`src/rtl/smachine_io_pkg.sv`:
```
// Shared definitions for the S-Machine memory-mapped switch/LED I/O port.
// Holds register offsets, event bit positions, bus data type and the
// window-decode helper used by smachine_io_port.
package smachine_io_pkg;

  localparam int unsigned IO_DW    = 8;
  localparam int unsigned IO_AW    = 8;
  localparam int unsigned IO_NEV   = 4;
  localparam int unsigned IO_NLED  = 2;
  localparam int unsigned IO_CNT_W = 8;

  typedef logic [IO_DW-1:0] io_data_t;

  // Register offsets inside the 4-byte window
  localparam logic [1:0] IO_OFF_SW_STATE = 2'd0;
  localparam logic [1:0] IO_OFF_SW_EVENT = 2'd1;
  localparam logic [1:0] IO_OFF_LED      = 2'd2;
  localparam logic [1:0] IO_OFF_IRQ_MASK = 2'd3;

  // Bit positions inside SW_EVENT
  localparam int unsigned EV_SW0_RISE = 0;
  localparam int unsigned EV_SW1_RISE = 1;
  localparam int unsigned EV_SW0_FALL = 2;
  localparam int unsigned EV_SW1_FALL = 3;

  // Decoded bus access presented to the register file
  typedef struct packed {
    logic       wr;
    logic       rd;
    logic [1:0] off;
    io_data_t   data;
  } io_access_t;

  // True when addr falls inside the 4-byte window starting at base
  function automatic logic io_hit(input logic [IO_AW-1:0] addr,
                                  input logic [IO_AW-1:0] base);
    return addr[IO_AW-1:2] == base[IO_AW-1:2];
  endfunction

endpackage

```
`src/rtl/smachine_switch_debounce.sv`:
```
// Two-flop synchroniser plus counter debounce for one asynchronous switch.
// Ports:
//   clk, rst_n       clock, asynchronous active-low reset
//   sw_async         raw board switch
//   stable           debounced level (registered)
//   rise, fall       one-cycle pulses, asserted in the cycle stable changes
// A change on sw_async reaches stable after 2 + DEBOUNCE_CYCLES clocks; a
// synchronised glitch shorter than DEBOUNCE_CYCLES cycles is discarded.
module smachine_switch_debounce
  import smachine_io_pkg::*;
#(
  parameter int unsigned DEBOUNCE_CYCLES = 4
) (
  input  logic clk,
  input  logic rst_n,
  input  logic sw_async,
  output logic stable,
  output logic rise,
  output logic fall
);

  localparam logic [IO_CNT_W-1:0] CNT_LAST = IO_CNT_W'(DEBOUNCE_CYCLES - 1);
  localparam logic [IO_CNT_W-1:0] CNT_ONE  = IO_CNT_W'(1);

  logic                meta;
  logic                sync;
  logic [IO_CNT_W-1:0] cnt;

  // Synchroniser, stability counter and edge pulses
  always_ff @(posedge clk or negedge rst_n) begin
    if (!rst_n) begin
      meta   <= 1'b0;
      sync   <= 1'b0;
      cnt    <= '0;
      stable <= 1'b0;
      rise   <= 1'b0;
      fall   <= 1'b0;
    end else begin
      meta <= sw_async;
      sync <= meta;
      rise <= 1'b0;
      fall <= 1'b0;
      if (sync == stable) begin
        cnt <= '0;
      end else if (cnt == CNT_LAST) begin
        stable <= sync;
        cnt    <= '0;
        rise   <= sync;
        fall   <= ~sync;
      end else begin
        cnt <= cnt + CNT_ONE;
      end
    end
  end

endmodule

```
`src/rtl/smachine_io_port.sv`:
```
// Memory-mapped switch/LED I/O port on the CPU side of the S-Machine board.
// Register window (base IO_BASE, 4 bytes):
//   +0 SW_STATE (RO)  {6'b0, stable1, stable0}
//   +1 SW_EVENT (W1C) [0] sw0 rise [1] sw1 rise [2] sw0 fall [3] sw1 fall
//   +2 LED      (RW)  [1:0]
//   +3 IRQ_MASK (RW)  [3:0] when IO_PORT_IRQ_EN is defined, else reads 0
// Ports:
//   clk, rst_n              clock, asynchronous active-low reset
//   enable, addr, wdata     CPU bus enable, address, write data
//   wr_en, rd_en            single-cycle write / read strobes
//   rdata, rd_valid         registered read data, one-cycle valid pulse
//   switch0, switch1        asynchronous board switches
//   led0, led1              LED drives straight from the LED register
//   irq                     (IO_PORT_IRQ_EN only) |(SW_EVENT & IRQ_MASK)
// Configuration macro: IO_PORT_IRQ_EN.
module smachine_io_port
  import smachine_io_pkg::*;
#(
  parameter logic [IO_AW-1:0] IO_BASE         = 8'hF0,
  parameter int unsigned      DEBOUNCE_CYCLES = 4
) (
  input  logic             clk,
  input  logic             rst_n,
  input  logic             enable,
  input  logic [IO_AW-1:0] addr,
  input  io_data_t         wdata,
  input  logic             wr_en,
  input  logic             rd_en,
  output io_data_t         rdata,
  output logic             rd_valid,
  input  logic             switch0,
  input  logic             switch1,
  output logic             led0,
  output logic             led1
`ifdef IO_PORT_IRQ_EN
  ,
  output logic             irq
`endif
);

  logic              stable0, stable1;
  logic              rise0, rise1, fall0, fall1;
  io_access_t        acc;
  logic              hit;
  logic [IO_NLED-1:0] led_q;
  logic [IO_NEV-1:0] ev_q;
  logic [IO_NEV-1:0] ev_set;
  logic [IO_NEV-1:0] ev_clr;
  logic [IO_NEV-1:0] ev_next;
  io_data_t          rd_mux;
  logic              unused_wdata;

  // Upper write-data bits have no storage behind them
  assign unused_wdata = ^wdata[IO_DW-1:IO_NEV];

  // Debouncers run continuously, independent of the bus enable
  smachine_switch_debounce #(
    .DEBOUNCE_CYCLES(DEBOUNCE_CYCLES)
  ) u_deb0 (
    .clk     (clk),
    .rst_n   (rst_n),
    .sw_async(switch0),
    .stable  (stable0),
    .rise    (rise0),
    .fall    (fall0)
  );

  smachine_switch_debounce #(
    .DEBOUNCE_CYCLES(DEBOUNCE_CYCLES)
  ) u_deb1 (
    .clk     (clk),
    .rst_n   (rst_n),
    .sw_async(switch1),
    .stable  (stable1),
    .rise    (rise1),
    .fall    (fall1)
  );

  // Bus decode
  always_comb begin
    hit      = enable && io_hit(addr, IO_BASE);
    acc.wr   = hit && wr_en;
    acc.rd   = hit && rd_en;
    acc.off  = addr[1:0];
    acc.data = wdata;
  end

  // Event flag update: W1C clear first, then set so a coincident set wins
  always_comb begin
    ev_set              = '0;
    ev_set[EV_SW0_RISE] = rise0;
    ev_set[EV_SW1_RISE] = rise1;
    ev_set[EV_SW0_FALL] = fall0;
    ev_set[EV_SW1_FALL] = fall1;
    ev_clr              = '0;
    if (acc.wr && (acc.off == IO_OFF_SW_EVENT)) begin
      ev_clr = acc.data[IO_NEV-1:0];
    end
    ev_next = (ev_q & ~ev_clr) | ev_set;
  end

  always_ff @(posedge clk or negedge rst_n) begin
    if (!rst_n) begin
      ev_q <= '0;
    end else begin
      ev_q <= ev_next;
    end
  end

  // LED register
  always_ff @(posedge clk or negedge rst_n) begin
    if (!rst_n) begin
      led_q <= '0;
    end else if (acc.wr && (acc.off == IO_OFF_LED)) begin
      led_q <= acc.data[IO_NLED-1:0];
    end
  end

  assign led0 = led_q[0];
  assign led1 = led_q[1];

`ifdef IO_PORT_IRQ_EN
  logic [IO_NEV-1:0] mask_q;

  // Interrupt mask register and registered interrupt request
  always_ff @(posedge clk or negedge rst_n) begin
    if (!rst_n) begin
      mask_q <= '0;
      irq    <= 1'b0;
    end else begin
      if (acc.wr && (acc.off == IO_OFF_IRQ_MASK)) begin
        mask_q <= acc.data[IO_NEV-1:0];
      end
      irq <= |(ev_q & mask_q);
    end
  end
`endif

  // Read mux over current (pre-write) register contents
  always_comb begin
    rd_mux = '0;
    case (acc.off)
      IO_OFF_SW_STATE: rd_mux = {6'b0, stable1, stable0};
      IO_OFF_SW_EVENT: rd_mux = IO_DW'(ev_q);
      IO_OFF_LED:      rd_mux = IO_DW'(led_q);
`ifdef IO_PORT_IRQ_EN
      IO_OFF_IRQ_MASK: rd_mux = IO_DW'(mask_q);
`endif
      default:         rd_mux = '0;
    endcase
  end

  // Read response: rdata holds its value when no read hits the window
  always_ff @(posedge clk or negedge rst_n) begin
    if (!rst_n) begin
      rdata    <= '0;
      rd_valid <= 1'b0;
    end else begin
      rd_valid <= acc.rd;
      if (acc.rd) begin
        rdata <= rd_mux;
      end
    end
  end

endmodule

```
`config.mk`:
```
export PLATFORM = asap7
export DESIGN_NAME = smachine_io_port
export DESIGN_NICKNAME = d
export VERILOG_FILES = /design/src/rtl/smachine_io_pkg.sv /design/src/rtl/smachine_switch_debounce.sv /design/src/rtl/smachine_io_port.sv
export SDC_FILE = /design/constraint.sdc
export NUM_CORES = 1
export LEC_CHECK = 0
export CORE_MARGIN = 1
export CORE_UTILIZATION = 40
export CORNER = BC
export DETAILED_ROUTE_END_ITERATION = 12
export DONT_BUFFER_PORTS = 1
export HOLD_SLACK_MARGIN = 15.0
export PLACE_DENSITY = 0.63
export SLEW_MARGIN = 30
export SYNTH_ARGS = -nofsm -noshare
export SYNTH_HDL_FRONTEND = slang
export SYNTH_SLANG_ARGS = --single-unit
```
`constraint.sdc`:
```
# times in ps, capacitances in fF
create_clock -name clk -period 170 [get_ports clk]
set_clock_uncertainty 20 [all_clocks]
set_input_delay 51 -clock clk [delete_from_list [all_inputs] [get_ports clk]]
set_output_delay 51 -clock clk [all_outputs]
set_load 0.5 [all_outputs]
```
# Yosys cells after proc, flatten, opt, wreduce, memory -nomap -nowiden
# Index checks and enable logic that the tools add are counted.
[op_classes]
add_sub_neg = 2
eq_ne = 7
muxes = 14
bitwise_logic = 7
n_reduce_logical = 8
[op_table]
columns = ["op", "n"]
rows = [
  ["two-way mux 8 bit", 4],
  ["adder 8 x 1 -> 8 bit (second input constant)", 2],
  ["equality test 8 x 2 -> 1 bit (second input constant)", 2],
  ["case mux 4 bit (3 select lines)", 1],
  ["two-way mux 1 bit", 8],
  ["equality test 6 bit (second input constant)", 1],
  ["logical AND 1 bit", 5],
  ["AND 4 bit", 1],
  ["two-way mux 4 bit", 1],
  ["NOT 1 bit", 4],
  ["NOT 4 bit", 1],
  ["bitwise OR 4 bit", 1],
  ["AND reduction 2 bit", 2],
  ["equality test 1 bit", 2],
  ["equality test 2 x 1 -> 1 bit (second input constant)", 1],
  ["equality test 2 bit (second input constant)", 1],
  ["logical NOT 2 bit", 1],
]
[totals]
register_bits = 41
elab_cells = 54

# Logic depth before layout (Yosys ltp)
# Gate-level depths: netlist of the first run.
[logic_depth]
word_depth = 8
depth_mapped = 5
mapped_depth_nobuf = 4

# By module
# Synthesis of the first run repeated with hierarchy kept, for this count alone.
[hier_totals]
hier_cells = 163
hier_area_um2 = 25.836
[by_module_without_submodules]
columns = ["mod", "n_inst", "cells_per_inst", "area_per_inst_um2", "seq_area_each_um2"]
rows = [
  ["smachine_switch_debounce", 2, 50, 8.529, 4.928],
  ["smachine_io_port", 1, 63, 8.777, 4.170],
]

# Worst setup path before layout of the first run
# No wires, ideal clock.
[synth_timing]
kind = "register to register"
start = "register u_deb0.cnt[0]"
end = "register u_deb0.cnt[7]"
setup_ps = 14.5
arrival_ps = 161.5
required_time_ps = 135.5
path_slack_ps = -26.0
path_stages_with_launch = 5
path_buffers = 0
period_less_slack_ps = 196.0
cell_sequence = "DFFASRHQNx1 > OR5x1 > OR3x1 > XOR2x2 > AND2x4"
[synth_via]
elab_chain_cells = 3
word_cells_on_any_way = 4
[synth_rtl]
columns = ["item", "line", "text"]
rows = [
  ["start: declaration", "smachine_switch_debounce.sv:27", "logic [IO_CNT_W-1:0] cnt;"],
  ["start signal: assignment", "smachine_switch_debounce.sv:51", "cnt <= cnt + CNT_ONE;"],
  ["adder 8 x 1 -> 8 bit / equality test 8 x 2 -> 1 bit (equally long branches)", "smachine_switch_debounce.sv:51, smachine_switch_debounce.sv:45", ""],
  ["two-way mux 8 bit *", "smachine_switch_debounce.sv:45", "end else if (cnt == CNT_LAST) begin"],
  ["two-way mux 8 bit *", "smachine_switch_debounce.sv:43", "if (sync == stable) begin"],
]
# Mark *: on every way between the ends. The rest lies on a longest branch, timed or not.
# A chain may end at the register's enable or synchronous reset.

# Worst setup path in the final report of the first run
[layout_timing]
start = "register u_deb1.cnt[3]"
end = "register u_deb1.cnt[7]"
[layout_via]
elab_chain_cells = 3
word_cells_on_any_way = 4
[layout_rtl]
columns = ["item", "line"]
rows = [
  ["start: declaration", "smachine_switch_debounce.sv:27"],
  ["start signal: assignment", "smachine_switch_debounce.sv:51"],
  ["adder 8 x 1 -> 8 bit / equality test 8 x 2 -> 1 bit (equally long branches)", "smachine_switch_debounce.sv:51, smachine_switch_debounce.sv:45"],
  ["two-way mux 8 bit *", "smachine_switch_debounce.sv:45"],
  ["two-way mux 8 bit *", "smachine_switch_debounce.sv:43"],
]
# Marked as above.

==> impl_metrics.json, run 1 <==
{
  "hold_class": "in -> async",
  "yosysUniqueCellTypes": 22,
  "syn2layout_area_growth_pct": 35.4,
  "synth_seq_area_share_pct": 57.2,
  "fp.coreArea_um2": 58.8,
  "start_kind": "register",
  "crit_family": "simple AND/OR/NAND/NOR gates",
  "num_vias": 1738,
  "r2r_start": "u_deb1.cnt[3]",
  "status": "finished, violations left",
  "syn_area_per_cell_um2": 0.160,
  "syn_inst": 153,
  "fillCellCount": 293,
  "maxCapViolCount": 0,
  "ant_nets": 0,
  "mostFrequentLayoutCells": "37 x BUFx2, 37 x DFFASRHQNx1, 37 x TIEHIx1",
  "ys_ff_latch": 37,
  "violations": "setup timing",
  "ff_latch_area_um2": 14.0,
  "crit_arrival_ps": 190,
  "drt-initial-drc-count": 26,
  "cts_tree": "built",
  "synth_compound_area_share_pct": 9.04,
  "synth_area_um2": 24.5,
  "fin_crit_sh_pct": 108,
  "port_buffers": 0,
  "start_util_pct": 41.7,
  "layout_min_cycle_time_ps": 184,
  "io_pins": 34,
  "first_global_vias": 1641,
  "diodes": 0,
  "synth_comb_area_leader": "simple AND/OR/NAND/NOR gates",
  "dp_hpwl_um": 304,
  "grt_usage_pct": 5.74,
  "path_buf_inv": 0,
  "busiest_layer": "M3",
  "path_class": "reg -> reg",
  "htreeDepth": 2,
  "die_h_um": 9.83,
  "use_m4_pct": 2.50,
  "grt.m2_usage_pct": 11.9,
  "synthSimpleGateAreaFrac_pct": 24.6,
  "final_max_slew_viol_count": 0,
  "slowest_delay_ps": 47,
  "core.rowCount": 28,
  "fmax_mhz": 5430,
  "fin_ws_ps": -14.2,
  "gp_congestion": 0.522,
  "synthArstFlopShare_pct": 100,
  "ys.flop_type": "DFFASRHQNx1",
  "multi_input_area_um2": 9.24,
  "clk_latency_ps": 39,
  "crit_chain": "OR5x1, OR3x1, XOR2x2, AND2x4",
  "finalPower_uw": 802,
  "drive_gt1_share_pct": 38.7,
  "timing_hold_violations_final": 0,
  "synth_xor_xnor_area_share_pct": 3.92,
  "yosys_warnings": 1,
  "first_pass_iters": 2,
  "wl_per_cell_um": 1.45,
  "worstMarginPinSlew_ps": 129,
  "finalSetupTns_ps": -49.3,
  "p_leak_uw": 0.0180,
  "cellPowerDensity_nw_per_um2": 24200,
  "via_per_inst": 5.57,
  "crit_path_start": "u_deb1.cnt[3]",
  "grt_overflow": 0,
  "die_area_um2": 96.6,
  "cts.sinks": 37,
  "grt_first_pass_wirelength_um": 727,
  "setup_viol": 6,
  "slowest_stage": "DFFASRHQNx1",
  "cts_buffers": 5,
  "clockBufferDepth": 2,
  "die_w_um": 9.83,
  "irDropWorstVdd_uv": 4180,
  "worstSetupEndpointType": "register",
  "grt_setup_unrepaired": "yes",
  "grt_use_m3_pct": 12.0,
  "required_ps": 176,
  "ctsRootBufferMaster": "BUFx2",
  "synth_fa_ha_area_share_pct": 0,
  "fin_nets": 278,
  "clk_pin_slew_worst_paths_ps": 28,
  "relSlewSlack_pct": 59.7,
  "routed_wl_um": 451,
  "route.detailed.drc": 0,
  "grt_max_degree": 38,
  "crit_fanout": 2
}
## Yosys cell counts, drive strengths merged (3+ instances only)
cell type  number  area share, %
BUF             5            1.5
OR3             4            1.4
DFFASRHQN      37             57
AND2            9            3.7
OA21            6            2.5
OR2             6            2.1
NOR2            3            1.1
AND4           12            5.0
AND3           16            5.7
OAI21           8            3.8
INV            19            3.4
NAND2          11            3.9
AO21            3            1.1
XOR2            6            3.9
## layout make-up
class                           count  share of cell area [%]
Timing Repair Buffer               61                    15.0
Clock inverter                      2                   0.483
Sequential cell                    37                    42.2
Clock buffer                        6                    1.62
Tie cell                           41                    5.40
Tap cell                           56                    4.92
Inverter                           19                    2.50
Multi-Input combinational cell     90                    27.8
## power by group
part / switching [uW] / internal (uW)
clock: 115 / 73.3
combinational: 131 / 163
sequential: 29.5 / 291
## metal layers
| metal | routed length (um) | vias up |
|---|---|---|
| M7 | 0 | - |
| M1 | - | 668 |
| M5 | 8 | 0 |
| M6 | 0 | 0 |
| M4 | 41 | 8 |
| M3 | 238 | 82 |
| M2 | 163 | 980 |
## sequential cells by signal, indices dropped and copies added (netlist names), 2 cells and up
register	flops
ev_q	4
led_q	2
rdata	4
u_deb0.cnt	8
u_deb1.cnt	8
## final timing paths
kind                                      end  slack, ps  depth (start not counted)
worst max-delay path            u_deb1.cnt[7]        -14                          4
worst min-delay path                 rdata[2]         19                          2
worst max register to register  u_deb1.cnt[7]        -14                          4
worst min register to register    u_deb1.sync         23                          2
max in group asynchronous         u_deb1.meta         81                          2
min in group clk                     rd_valid         20                          3
## cells by family (layout without fill, tap and decap cells)
logic type	count (synthesis)	after routing
DFF	37	37
and+or+nand+nor	64	64
AOI/OAI and AO/OA	20	20
other	2	41
xor gates and xnor gates	6	6
buffers and inverters	24	88
## timing repair
| action | in CTS | in global routing |
|---|---|---|
| pin swaps | 4 | 9 |
| gates resized for setup | 1 | 3 |
| hold buffers | 31 | 1 |
| setup endpoints to repair | 8 | 15 |
| endpoints found under the hold margin | 52 | 1 |
| setup buffers | 7 | 6 |
## stage by stage
stage	utilization (%)	area [um^2]	cells	worst slack, ps	hold WS (ps)
floorplan	-	26.2	192	-22.9	10.8
global placement	49.2	28.9	259	-5.88	11.2
detailed placement	49.2	28.9	259	-6.33	11.2
CTS	55.3	32.5	305	-12.5	15.7
global route	56.5	33.2	312	-17.8	19.6
finish	56.5	33.2	312	-14.2	19.5
Power figures use the tool's default switching activity.
==> run 2: changes to the inputs <==
REMOVE_ABC_BUFFERS = 1   (was default)
==> run 2 against run 1 <==
The flow still finishes with violations (setup timing). First-iteration DRC count increased by 65%. Cell count stayed put. Sequential power barely moved. Setup slack improved by 0.73 ps. Global-route usage about the same. Die area did not move. Final area is essentially flat. Clock power increased by 6%. Count of clock-buffer cells in the layout unchanged. Critical endpoint unchanged.
==> impl_metrics.json, run 2 (synthesized netlist as in run 1, its figures left out) <==
{
  "r2r-end": "u_deb1.cnt[7]",
  "cts.sinks": 37,
  "drive_gt1_share_pct": 38.7,
  "htreeDepth": 2,
  "cts_buffers": 5,
  "fp.coreArea_um2": 58.8,
  "maxCapViolCount": 0,
  "crit_fanout": 3,
  "crit_chain": "OR5x1, OR3x1, XOR2x2, AND2x4",
  "cts_tree": "built",
  "slowest_delay_ps": 48,
  "fmax_mhz": 5450,
  "grt_usage_pct": 5.75,
  "worstMarginPinSlew_ps": 135,
  "route.detailed.drc": 0,
  "via_per_inst": 5.52,
  "required_ps": 180,
  "gp_congestion": 0.550,
  "ff_latch_area_um2": 14.0,
  "place_area_um2": 28.8,
  "crit_arrival_ps": 193,
  "layout_min_cycle_time_ps": 183,
  "num_vias": 1722,
  "die_area_um2": 96.6,
  "port_buffers": 0,
  "place_inst": 258,
  "irDropWorstVdd_uv": 6090,
  "multi_input_area_um2": 9.29,
  "status": "finished, violations left",
  "grt_max_degree": 38,
  "slowest_stage": "DFFASRHQNx1",
  "path_class": "reg -> reg",
  "mostFrequentLayoutCells": "38 x BUFx2, 37 x DFFASRHQNx1, 37 x TIEHIx1",
  "grt_setup_unrepaired": "yes",
  "first_global_vias": 1687,
  "die_w_um": 9.83,
  "clk_pin_slew_worst_paths_ps": 28,
  "ctsRootBufferMaster": "BUFx2",
  "grt_overflow": 0,
  "finalSetupTns_ps": -56.0,
  "r2r_start": "u_deb1.cnt[1]",
  "setup_viol": 8,
  "design_area_um2": 33.2,
  "fin_ws_ps": -13.5,
  "die_h_um": 9.83,
  "syn2layout_area_growth_pct": 35.5,
  "clk_latency_ps": 39,
  "r2r_cells": 4,
  "diodes": 0,
  "hold_class": "in -> async",
  "final_max_slew_viol_count": 0,
  "reg_top3": "u_deb0.cnt (8), u_deb1.cnt (8)",
  "post-place-ws_ps": -16.7,
  "dp_hpwl_um": 300,
  "drt-initial-drc-count": 43,
  "clockBufferDepth": 2,
  "first_pass_iters": 2,
  "p_leak_uw": 0.0179,
  "violations": "setup timing",
  "hold_slack_ps": 13.1,
  "final_common_cell": "BUFx2",
  "timing_hold_violations_final": 0,
  "cellPowerDensity_nw_per_um2": 24500,
  "relSlewSlack_pct": 57.9,
  "io_pins": 34,
  "fin_crit_sh_pct": 108,
  "rrSetupSlack_ps": -13,
  "finalNonFillerCells": 312,
  "ant_nets": 0,
  "routed_wl_um": 433,
  "worstSetupEndpointType": "register",
  "grt_first_pass_wirelength_um": 737,
  "core.rowCount": 28,
  "fin_nets": 278,
  "start_kind": "register",
  "fillCellCount": 299,
  "start_util_pct": 41.7,
  "wl_per_cell_um": 1.39
}
-- run 2: timing repair --
| item | 4_1_cts | 5_1_grt |
|---|---|---|
| pin swaps | 9 | 5 |
| gates resized for setup | 1 | 3 |
| endpoints found under the hold margin | 52 | 0 |
| endpoints found under the setup margin | 9 | 17 |
| setup buffers | 7 | 6 |
| hold buffers | 33 | 0 |
-- run 2: worst max path at each step --
stage                     slack, ps           from             to  cells after the start
after floorplan                 -26  u_deb0.cnt[0]  u_deb0.cnt[7]                      4
final                           -13  u_deb1.cnt[1]  u_deb1.cnt[7]                      4
after global placement          -14  u_deb1.cnt[0]  u_deb1.cnt[7]                      4
after detailed placement        -17  u_deb1.cnt[0]  u_deb1.cnt[7]                      4
after global routing            -17  u_deb1.cnt[1]  u_deb1.cnt[6]                      5
after CTS                       -13  u_deb1.cnt[3]  u_deb1.cnt[7]                      4
-- run 2: final cells by class --
| class | instances | area share [%] |
|---|---|---|
| clock buffer | 6 | 1.80 |
| timing repair buffer | 61 | 14.8 |
| tie | 41 | 5.40 |
| multi-input combinational | 90 | 28.0 |
| sequential | 37 | 42.2 |
| clock inverter | 2 | 0.439 |
| tap | 56 | 4.91 |
| inverter | 19 | 2.50 |
-- run 2: layer usage --
metal	vias up	global-route usage, %	wire length, um
M7	-	0	0
M6	0	0	0
M5	0	1.47	8
M4	9	2.58	44
M3	80	11.9	219
M2	965	12.0	161
M1	668	-	-
-- run 2: through the flow --
stage | total power [uW] | util, %
2_1_floorplan | 510 | -
3_3_place_gp | 555 | 49.0
3_5_place_dp | 561 | 49.0
4_1_cts | 787 | 55.4
5_1_grt | 845 | 56.5
6_report | 815 | 56.5
-- run 2: where the power goes --
group	leakage [uW]	internal, uW	switching, uW
clock	0.000544	86.1	114
sequential	0.00404	291	30.5
combinational	0.0133	162	131
total	0.0179	539	276
-- run 2: worst max-delay path: cells and delay by family (launching register included) --
family | cells | cell delay (ps)
flip-flops | 1 | 48
AND/OR/NAND/NOR | 3 | 80
XOR/XNOR | 1 | 26
==> run 3: changes to the inputs <==
CORE_UTILIZATION = 55   (was 40)
CTS_BUF_LIST = BUFx2_ASAP7_75t_R BUFx4_ASAP7_75t_R BUFx8_ASAP7_75t_R   (was default)
PLACE_DENSITY = 0.8   (was 0.63)
==> run 3 against run 2 <==
The run still ends with setup timing unresolved. Flip-flop and latch count did not move. Non-clock buffer count unchanged. Clock power decreased by 22%. Utilization rose by 20 points. Setup slack better by 0.84 ps. Register-to-register slack is essentially flat. Die area down 22%. Hold slack improved by 5.7 ps. Fmax increased by 0.46%. Highest routed layer unchanged.
==> impl_metrics.json, run 3 (synthesized netlist as in run 1, its figures left out) <==
{
  "grt_first_pass_wirelength_um": 796,
  "rrSetupSlack_ps": -13,
  "fin_nets": 278,
  "start_kind": "register",
  "layout_min_cycle_time_ps": 183,
  "p_clk_share_pct": 20.2,
  "clk_latency_ps": 38,
  "design_area_um2": 33.0,
  "routed_wl_um": 479,
  "worstMarginPinSlew_ps": 119,
  "crit_chain": "OR5x1, OR3x1, XOR2x2, AND2x4",
  "fp.coreArea_um2": 43.0,
  "fin_crit_sh_pct": 107,
  "crit_family": "simple AND/OR/NAND/NOR gates",
  "cts_buffers": 5,
  "irDropWorstVdd_uv": 4850,
  "finalNonFillerCells": 304,
  "r2r_start": "u_deb0.cnt[0]",
  "setup_viol": 6,
  "reg_top3": "u_deb0.cnt (8), u_deb1.cnt (8)",
  "die_h_um": 8.68,
  "p_comb_share_pct": 38.4,
  "final_max_slew_viol_count": 0,
  "cts.sinks": 37,
  "r2r_cells": 4,
  "io_pins": 34,
  "r2r-end": "u_deb0.cnt[7]",
  "slowest_delay_ps": 46,
  "fmax_mhz": 5480,
  "cts_tree": "built",
  "hold_class": "in -> async",
  "place_area_um2": 28.6,
  "p_leak_uw": 0.0181,
  "syn2layout_area_growth_pct": 34.4,
  "first_global_vias": 1708,
  "p_sw_share_pct": 34.9,
  "slowest_stage": "DFFASRHQNx1",
  "gp_congestion": 0.521,
  "core.rowCount": 24,
  "htreeDepth": 2,
  "path_buf_inv": 0,
  "final_common_cell": "BUFx2",
  "start_util_pct": 57.0,
  "violations": "setup timing",
  "port_buffers": 0,
  "drive_gt1_share_pct": 39.1,
  "dp_hpwl_um": 326,
  "die_w_um": 8.68,
  "ctsRootBufferMaster": "BUFx2",
  "via_per_inst": 5.96,
  "path_class": "reg -> reg",
  "diodes": 0,
  "crit_fanout": 2,
  "die_area_um2": 75.3,
  "status": "finished, violations left",
  "place_inst": 250,
  "first_pass_iters": 2,
  "timing_hold_violations_final": 0,
  "wl_per_cell_um": 1.58,
  "finalPower_uw": 776,
  "grt_setup_unrepaired": "yes",
  "power_frac_seq_pct": 41.4,
  "grt_overflow": 0,
  "grt_usage_pct": 8.15,
  "cellPowerDensity_nw_per_um2": 23600,
  "relSlewSlack_pct": 62.8,
  "worstSetupEndpointType": "register",
  "drt-initial-drc-count": 40,
  "clockBufferDepth": 2,
  "maxCapViolCount": 0,
  "clk_pin_slew_worst_paths_ps": 26,
  "ant_nets": 0,
  "required_ps": 175,
  "fillCellCount": 203,
  "route.detailed.drc": 0,
  "internal-power_uw": 505,
  "num_vias": 1813,
  "grt_max_degree": 38,
  "crit_arrival_ps": 188,
  "mostFrequentLayoutCells": "38 x BUFx2, 37 x DFFASRHQNx1, 37 x TIEHIx1",
  "power_switching_uw": 271,
  "fin_ws_ps": -12.6
}
[run 3: through the flow]
stage          hold WS, ps  setup TNS, ps  utilization [%]  setup slack, ps
5_1_grt               19.6          -78.8             76.6            -15.5
3_5_place_dp          11.6          -72.5             66.5            -15.9
4_1_cts               15.9          -49.8             74.5            -12.0
3_3_place_gp          11.3          -64.2             66.5            -13.5
6_report              18.8          -51.8             76.6            -12.6
2_1_floorplan         10.8           -101                -            -26.0
[run 3: how the worst max path moves through the flow]
stage	start	end	cells after the start
4_1_cts	u_deb1.cnt[2]	u_deb1.cnt[7]	4
6_report	u_deb0.cnt[0]	u_deb0.cnt[7]	4
5_1_grt	u_deb1.cnt[2]	u_deb1.cnt[7]	4
3_5_place_dp	u_deb1.cnt[1]	u_deb1.cnt[7]	4
2_1_floorplan	u_deb0.cnt[0]	u_deb0.cnt[7]	4
3_3_place_gp	u_deb1.cnt[1]	u_deb1.cnt[7]	4
[run 3: cell type report]
class	count	area, um^2	share of cell area (%)
flip-flops and latches	37	14.0	42.6
multi-input cells	90	9.30	28.2
repair buffers	61	5.04	15.3
tie cells	41	1.79	5.44
well taps	48	1.40	4.25
inverters	19	0.831	2.52
clock buffers	6	0.437	1.33
clock inverters	2	0.117	0.354
[run 3: repair_timing]
item,CTS,global route
hold buffers,31,1
setup buffers,7,7
endpoints found under the hold margin,52,1
endpoints found under the setup margin,9,16
resized for setup,1,5
pin swaps,10,9
[run 3: power groups by stage]
| stage | Combinational (uW) | Clock, uW | Sequential, uW |
|---|---|---|---|
| 3_3_place_gp | 226 | 0 | 328 |
| 3_5_place_dp | 235 | 0 | 329 |
| 4_1_cts | 266 | 158 | 321 |
| 6_report | 298 | 157 | 321 |
| 2_1_floorplan | 163 | 0 | 347 |
| 5_1_grt | 309 | 167 | 324 |
[run 3: worst register-to-register path: cells and delay by family, from the launching register on]
family | cells | stage delay (ps)
and+or+nand+nor | 3 | 78
DFF | 1 | 46
xor gates and xnor gates | 1 | 26
[run 3: per-layer routing]
| layer | global-route usage (%) | part of all wire, % | vias up | wire length (um) |
|---|---|---|---|---|
| M1 | - | - | 668 | - |
| M2 | 16.4 | 32 | 1002 | 151 |
| M3 | 17.7 | 54 | 124 | 261 |
| M4 | 3.13 | 11 | 19 | 52 |
| M5 | 2.38 | 3.1 | 0 | 15 |
| M6 | 0 | 0 | 0 | 0 |
| M7 | 0 | 0 | - | 0 |
